**config.mk**
```make
export PLATFORM = ihp-sg13g2
export DESIGN_NAME = wb_regfile
export DESIGN_NICKNAME = d
export VERILOG_FILES = /design/src/rtl/mips_pkg.sv /design/src/rtl/regfile_array.sv /design/src/rtl/wb_regfile.sv
export SDC_FILE = /design/constraint.sdc
export NUM_CORES = 2
export LEC_CHECK = 0
export BUFFER_PORTS_ARGS = -buffer_cell sg13g2_buf_2
export CAP_MARGIN = 10
export CORE_ASPECT_RATIO = 1.25
export CORE_MARGIN = 20
export CORE_UTILIZATION = 35
export CTS_CLUSTER_DIAMETER = 30
export DETAILED_ROUTE_END_ITERATION = 10
export SYNTH_ARGS = -nofsm -noshare
export SYNTH_HDL_FRONTEND = slang
export SYNTH_SLANG_ARGS = --single-unit
```
**constraint.sdc**
```tcl
create_clock -name clk -period 2.1 [get_ports clk]
set_input_delay 0.21 -clock clk [delete_from_list [all_inputs] [get_ports clk]]
set_output_delay 0.21 -clock clk [all_outputs]
set_load 0.03 [all_outputs]
```
**src/rtl/mips_pkg.sv**
```systemverilog
// Shared definitions for the MIPS-32 core datapath.
// Contents: register index constants, datapath widths and the
// writeback source select type.
package mips_pkg;

  localparam int DATA_W     = 32;
  localparam int REG_ADDR_W = 5;

  localparam logic [REG_ADDR_W-1:0] REG_ZERO = 5'd0;
  localparam logic [REG_ADDR_W-1:0] REG_RA   = 5'd31;

  typedef enum logic {
    WB_ALU = 1'b0,
    WB_MEM = 1'b1
  } wb_sel_t;

endpackage

```
**src/rtl/regfile_array.sv**
```systemverilog
// Register file storage: NREGS x DATA_W, one synchronous write port,
// two asynchronous read ports, synchronous active-low clear.
// Ports:
//   clk            rising-edge clock
//   rst_n          synchronous active-low clear of every entry
//   we             write enable
//   waddr, wdata   write address / data
//   raddr_a/b      read addresses
//   rdata_a/b      read data (combinational, raw array contents)
module regfile_array #(
  parameter int DATA_W = 32,
  parameter int NREGS  = 32,
  parameter int ADDR_W = $clog2(NREGS)
) (
  input  logic              clk,
  input  logic              rst_n,
  input  logic              we,
  input  logic [ADDR_W-1:0] waddr,
  input  logic [DATA_W-1:0] wdata,
  input  logic [ADDR_W-1:0] raddr_a,
  input  logic [ADDR_W-1:0] raddr_b,
  output logic [DATA_W-1:0] rdata_a,
  output logic [DATA_W-1:0] rdata_b
);

  logic [DATA_W-1:0] mem [NREGS];

  always_ff @(posedge clk) begin
    if (!rst_n) begin
      for (int i = 0; i < NREGS; i++) begin
        mem[i] <= '0;
      end
    end else if (we) begin
      mem[waddr] <= wdata;
    end
  end

  assign rdata_a = mem[raddr_a];
  assign rdata_b = mem[raddr_b];

endmodule

```
**src/rtl/wb_regfile.sv**
```systemverilog
// Writeback stage: consumer end of the MEM/WB pipeline register.
// Selects the writeback value, commits it to the register file, serves
// the two ID read ports with write-through bypass and counts commits.
// Ports:
//   clk, rst_n                clock, synchronous active-low reset
//   read_data_in              load data from MEM/WB
//   alu_result_in             ALU result / link address from MEM/WB
//   dest_in                   destination register
//   reg_write_in              write enable from MEM/WB
//   jump_in                   jump flag (forces ALU/link value)
//   mem_to_reg_in             1 = load data, 0 = ALU result
//   rs_addr, rt_addr          ID read addresses
//   rs_data, rt_data          ID read data (combinational)
//   wb_data, wb_we, wb_dest   committed write, to forwarding (combinational)
//   wb_count                  number of committed writes (registered, wraps)
module wb_regfile
  import mips_pkg::*;
#(
  parameter int DATA_W = 32,
  parameter int NREGS  = 32,
  parameter int CNT_W  = 32
) (
  input  logic                  clk,
  input  logic                  rst_n,
  input  logic [DATA_W-1:0]     read_data_in,
  input  logic [DATA_W-1:0]     alu_result_in,
  input  logic [REG_ADDR_W-1:0] dest_in,
  input  logic                  reg_write_in,
  input  logic                  jump_in,
  input  logic                  mem_to_reg_in,
  input  logic [REG_ADDR_W-1:0] rs_addr,
  input  logic [REG_ADDR_W-1:0] rt_addr,
  output logic [DATA_W-1:0]     rs_data,
  output logic [DATA_W-1:0]     rt_data,
  output logic [DATA_W-1:0]     wb_data,
  output logic                  wb_we,
  output logic [REG_ADDR_W-1:0] wb_dest,
  output logic [CNT_W-1:0]      wb_count
);

  localparam logic [CNT_W-1:0] CNT_ONE = {{(CNT_W-1){1'b0}}, 1'b1};

  wb_sel_t           wb_sel;
  logic [DATA_W-1:0] arr_rs;
  logic [DATA_W-1:0] arr_rt;

  // Jump writes the link address carried on the ALU path, so it wins
  // over mem_to_reg.
  assign wb_sel  = (jump_in || !mem_to_reg_in) ? WB_ALU : WB_MEM;
  assign wb_data = (wb_sel == WB_MEM) ? read_data_in : alu_result_in;

  // Folding rst_n in keeps a pending write out of the bypass during reset.
  assign wb_we   = rst_n & reg_write_in & (dest_in != REG_ZERO);
  assign wb_dest = dest_in;

  regfile_array #(
    .DATA_W (DATA_W),
    .NREGS  (NREGS),
    .ADDR_W (REG_ADDR_W)
  ) u_array (
    .clk     (clk),
    .rst_n   (rst_n),
    .we      (wb_we),
    .waddr   (dest_in),
    .wdata   (wb_data),
    .raddr_a (rs_addr),
    .raddr_b (rt_addr),
    .rdata_a (arr_rs),
    .rdata_b (arr_rt)
  );

  always_comb begin
    rs_data = arr_rs;
    if (rs_addr == REG_ZERO) begin
      rs_data = '0;
    end else if (wb_we && (rs_addr == dest_in)) begin
      rs_data = wb_data;
    end
  end

  always_comb begin
    rt_data = arr_rt;
    if (rt_addr == REG_ZERO) begin
      rt_data = '0;
    end else if (wb_we && (rt_addr == dest_in)) begin
      rt_data = wb_data;
    end
  end

  always_ff @(posedge clk) begin
    if (!rst_n) begin
      wb_count <= '0;
    end else if (wb_we) begin
      wb_count <= wb_count + CNT_ONE;
    end
  end

endmodule

```
## Word level (Yosys, flattened, before mapping)

Memories as Yosys holds them, arrays and structs flattened.
Index checks and enable logic that the tools add are counted.

| storage, ports and cells | value |
|---|---|
| memories kept | 1 |
| bits of input ports | 84 |
| word-level logic and storage cells | 27 |
| bits in registers | 32 |
| RAM bits | 1024 |

Memories:

| memory | depth | width | rd ports | clocked after memory_dff | write ports | RTL line | source |
|---|---|---|---|---|---|---|---|
| u_array.mem | 32 | 32 | 2 | 0 | 32 | regfile_array.sv:26 | `logic [DATA_W-1:0] mem [NREGS];` |

| operators by class | value |
|---|---|
| muxes and demuxes | 12 |
| bitwise logic cells | 2 |
| equal/unequal tests | 2 |
| reductions and logical operators | 8 |
| add/sub/neg operators | 1 |

Operators with widths:

| operator | count |
|---|---|
| 2-to-1 mux 32 bit | 6 |
| adder 32 x 1 -> 32 bit, second input constant | 1 |
| OR reduction 32 bit | 1 |
| == test 5 bit | 2 |
| logical NOT 5 bit | 2 |
| 2-to-1 mux 1 bit | 5 |
| 2-to-1 mux 5 bit | 1 |
| nonzero test 5 bit | 1 |
| AND 1 bit | 2 |
| logical AND 1 bit | 2 |
| logical NOT 1 bit | 1 |
| logical OR 1 bit | 1 |

## Longest topological paths before layout

| depth | value |
|---|---|
| depth after elaboration | 7 |
| gate-level depth with buffers | 12 |

## Modules after synthesis

From an unflattened synthesis, not the netlist that was laid out.

| second synthesis, totals | value |
|---|---|
| cells, all modules | 6058 |
| area, all modules | 118449.1 um^2 |

By module, submodules not included:

| module | seq. area each (um^2) | area each (um^2) | cells each | instances |
|---|---|---|---|---|
| regfile_array | 50164.5 | 112664.8 | 5600 | 1 |
| wb_regfile | 1567.6 | 5784.3 | 458 | 1 |

## Worst setup path before layout

Ideal clock, no wire load.

| timing | value |
|---|---|
| kind | reg2reg |
| start | register wb_count[8] |
| end | register wb_count[29] |
| setup slack | 0.420 ns |
| path buffers | 6 |
| data required time | 1.975 ns |
| cell stages (with the launch flop) | 13 |
| arrival | 1.555 ns |
| clock period less this slack | 1.680 ns |
| path through | dfrbpq_1 > buf_8 > and3_2 > buf_8 > and4_1 > buf_8 > and3_2 > buf_8 > nand4_1 > buf_4 > buf_16 > or3_1 > a21oi_2 |

| between the ends | value |
|---|---|
| word-level cells in the longest chain between the ends | 1 |

Ends and longest elaborated chain:

| what | RTL line | source |
|---|---|---|
| start: declaration | wb_regfile.sv:38 | `output logic [CNT_W-1:0] wb_count` |
| start signal: assignment | wb_regfile.sv:94 | `wb_count <= wb_count + CNT_ONE;` |
| adder 32 x 1 -> 32 bit | wb_regfile.sv:94 |  |

Every way passes these cells.
A chain may end at the register's enable or synchronous reset.

## Worst setup path after layout

| timing | value |
|---|---|
| start | input rs_addr[2] |
| end | output rs_data[30] |

| between the ends | value |
|---|---|
| word-level cells in the longest chain between the ends | 4 |

Ends and longest elaborated chain:

| what | RTL line | source |
|---|---|---|
| start: declaration | wb_regfile.sv:31 | `input logic [REG_ADDR_W-1:0] rs_addr,` |
| parallel branches: the longest is 3 deep, another holds memory read (32 x 32 bit) | -- |  |
| 2-to-1 mux 32 bit (*) | wb_regfile.sv:74 | `if (rs_addr == REG_ZERO) begin` |
| end: declaration | wb_regfile.sv:33 | `output logic [DATA_W-1:0] rs_data,` |

Every way passes the cells marked *.

==> qor.txt <==
H-tree depth = 6
IO Port Bufs = 217
Worst slack, placed = -0.4066 ns
HPWL after DPL = 279200 µm
Critical path class = input pin to output pin
# DRC = 0
WL per Instance = 44.31 µm
Synth Warn # = 1
Clock power share = 52.5%
Nets = 7899
Maximum operating frequency = 474.0 MHz
Sequential area share after synthesis = 47.88%
Cell taking the most area after synthesis = dfrbpq_1
Die X = 529.4 µm
Total CTS buffers = 338
Switching power = 11.92 mW
CP max stage delay = 0.19 ns
Worst path most repeated cell = buf_2
Metal4 wire length = 46180 µm
Buf/Inv on CP = 8
Pin count of the biggest net entering global routing = 17
Largest fanout on the critical path = 8
Largest delay contributor family on the critical path = buffers and inverters
Initial core utilization = 35.20%
Post-synth top area share = 47.88%
Worst Path Required = 1.89 ns
Most common cell in the netlist = o21ai_1
Drt total wl = 353700 µm
Sw frac = 18.19%
Die Area = 345000 µm²
Worst-Skew Late Latency = 0.42 ns
Setup tns final = -0.01352 ns
Fin cells = 7982
Post-Route Utilization = 47.20%
Share of layout cells above drive strength 1 = 17.53%
Die height = 651.7 µm
Row Count = 161
N_diodes = 0
Syn Std Cell Area = 104800 µm²
Total gr overflow = 0
DP Area = 121700 µm²
Number of global-route vias before repair = 52790
Comb pwr share = 6.8%
Max_cap viols = 0
Gp weighted congestion = 0.5575
Hold Buf Count CTS = 0
Rel. slew slack = 59.49%
Vias = 56960
IO Pins = 218
Vias per std cell = 7.136
Synthesized flop and latch total = 1024
Crit end category = output pin
Seq pwr share = 40.8%
Routed Antenna Nets = 0
Status = finished with violations
RSZ-0062 raised after global routing = yes
Initial antenna violation count = 6
Worst setup SP type = input pin
CTS max path bufs = 4
Pins over their fanout limit = 1
Peak supply drop = 0.01787 V
Synth top area cells = dfrbpq_1 48%, mux4_1 15%, o21ai_1 9.5%
Most used DFF post-synth = dfrbpq_1
Crit path cell chain = buf_2 > buf_16 > buf_8 > xnor2_1 > nand3b_1 > nor3_2 > buf_8 > buf_4 > buf_1 > buf_2 > nor3_1 > a21oi_2 > buf_2
Crit share post-route = 100.5%
Top post-synthesis cells by count = 1101 x o21ai_1, 1024 x dfrbpq_1, 861 x nand3_1
Worst-margin pin slew = 1.016 ns
Top Metal Used = Metal5
Tot GR Track Use = 12.74%
Path category of the worst min-delay check = input pin to flop
Power Density = 466.3 nW/µm²
Metal3 routed WL = 141900 µm
Global-route wire length before repair = 483900 µm
Placed cells = 7459
DR iter-0 viols = 5981
Leak pwr = 10930 nW
CP arrival = 1.90 ns
Cell count after synthesis = 5546
Final setup vio count = 2
Slew Viols, Final = 0
Wl on Metal2 = 164300 µm
Area of the core = 297700 µm²
Fin Clk Skew = 0.004121 ns
Int Pwr = 53.58 mW
Library cells used by synthesis = 38
Layout Area Growth over Synthesis = 34.10%
Avg Cell Area, Syn = 18.89 µm²
Final Instance Area = 140500 µm²
Power consumption = 65.51 mW
Worst hold slack = 0.1708 ns
# clock sinks = 1024
Count of final hold-check violations = 0
CTS root buf = buf_16
Fill count = 16630
Clock transition at path regs = 0.02 ns
TritonCTS clock tree = built
CP max stage cell = a21oi_2
Violated checks = max-fanout violations, negative setup slack
Setup WS post-layout = -0.009759 ns
TAP cells = 0
Drt pass-1 iters = 5
Post-route minimum period = 2.110 ns
## metal layers
metal   track usage, %  vias to the layer above
Metal1               -                    25570
Metal3           18.36                     3854
Metal5          0.1034                        -
Metal4           3.190                      130
Metal2           30.79                    27400
## power by group through the flow
stage	logic [mW]	clock network (mW)	registers, mW
floorplan	2.44	0	26.9
global placement	4.16	0	26.9
detailed placement	4.18	0	26.9
CTS	4.25	34.2	26.7
global route	4.65	35.2	26.7
finish	4.44	34.4	26.7
## cell usage in the layout (no fill, tap or decap), types with 54 or more instances in the layout
master    Yosys  final
a21oi_1     115     86
dfrbpq_1   1024    971
buf_16        1    358
a221oi_1     94     94
tiehi         1   1024
nand3_1     861    861
inv_1        54    112
buf_1       292    822
buf_4        83    149
nor2_1      125    110
buf_8        15    210
o21ai_1    1101   1101
mux2_1      131    129
nand2_1     395    391
nand2b_1     65     62
inv_2         2     60
and2_1       57     54
buf_2       324    455
mux4_1      416    416
a22oi_1     132    132
## path summary, 6_finish.rpt
check,startpoint,end,slack (ns),cells after the start
setup / recovery,rs_addr[2],rs_data[30],-0.01,13
hold / removal,alu_result_in[24],u_array.mem[28][24]$_SDFFCE_PN0P_,0.17,4
setup reg to reg,wb_count[3]$_SDFFE_PN0P_,wb_count[31]$_SDFFE_PN0P_,0.45,7
hold reg to reg,u_array.mem[20][7]$_SDFFCE_PN0P_,u_array.mem[20][7]$_SDFFCE_PN0P_,0.30,2
## sequential cells by signal, indices dropped and copies added (netlist names)
register	count
u_array.mem	992
wb_count	32
## timing repair
item / in CTS / in global routing
setup buffers: 10 / 15
endpoints found under the setup margin: 58 / 56
pin swaps: 23 / 50
hold endpoints to repair: 0 / 0
gates resized for setup: 110 / 155
## final cells by class
| class | instances | area (µm²) | share of cell area [%] |
|---|---|---|---|
| multi-input combinational | 3750 | 48120 | 34.25 |
| inverter | 56 | 313.9 | 0.2234 |
| timing repair buffer | 1621 | 17160 | 12.21 |
| clock inverter | 134 | 927.2 | 0.6599 |
| tie | 1024 | 7432 | 5.290 |
| clock buffer | 373 | 16290 | 11.59 |
| sequential | 1024 | 50260 | 35.77 |
## worst register-to-register path: cells and delay by family (launching register included)
kind	cells	stage delay, ns
AOI/OAI and AO/OA	1	0.12
buffers and inverters	1	0.21
DFF	1	0.22
and+or+nand+nor	5	0.96
## logic make-up (layout without fill, tap and decap cells)
group | Yosys count | count (layout) | synth area share (%)
flip-flops | 1024 | 1024 | 47.88
other | 1 | 1024 | 0.006928
buffers and inverters | 771 | 2184 | 6.654
AND/OR/NAND/NOR | 1721 | 1721 | 14.31
multiplexers | 547 | 547 | 17.40
AO/OA/AOI/OAI | 1449 | 1449 | 13.29
XOR/XNOR | 33 | 33 | 0.4572
(Power assumes the default switching activity.)
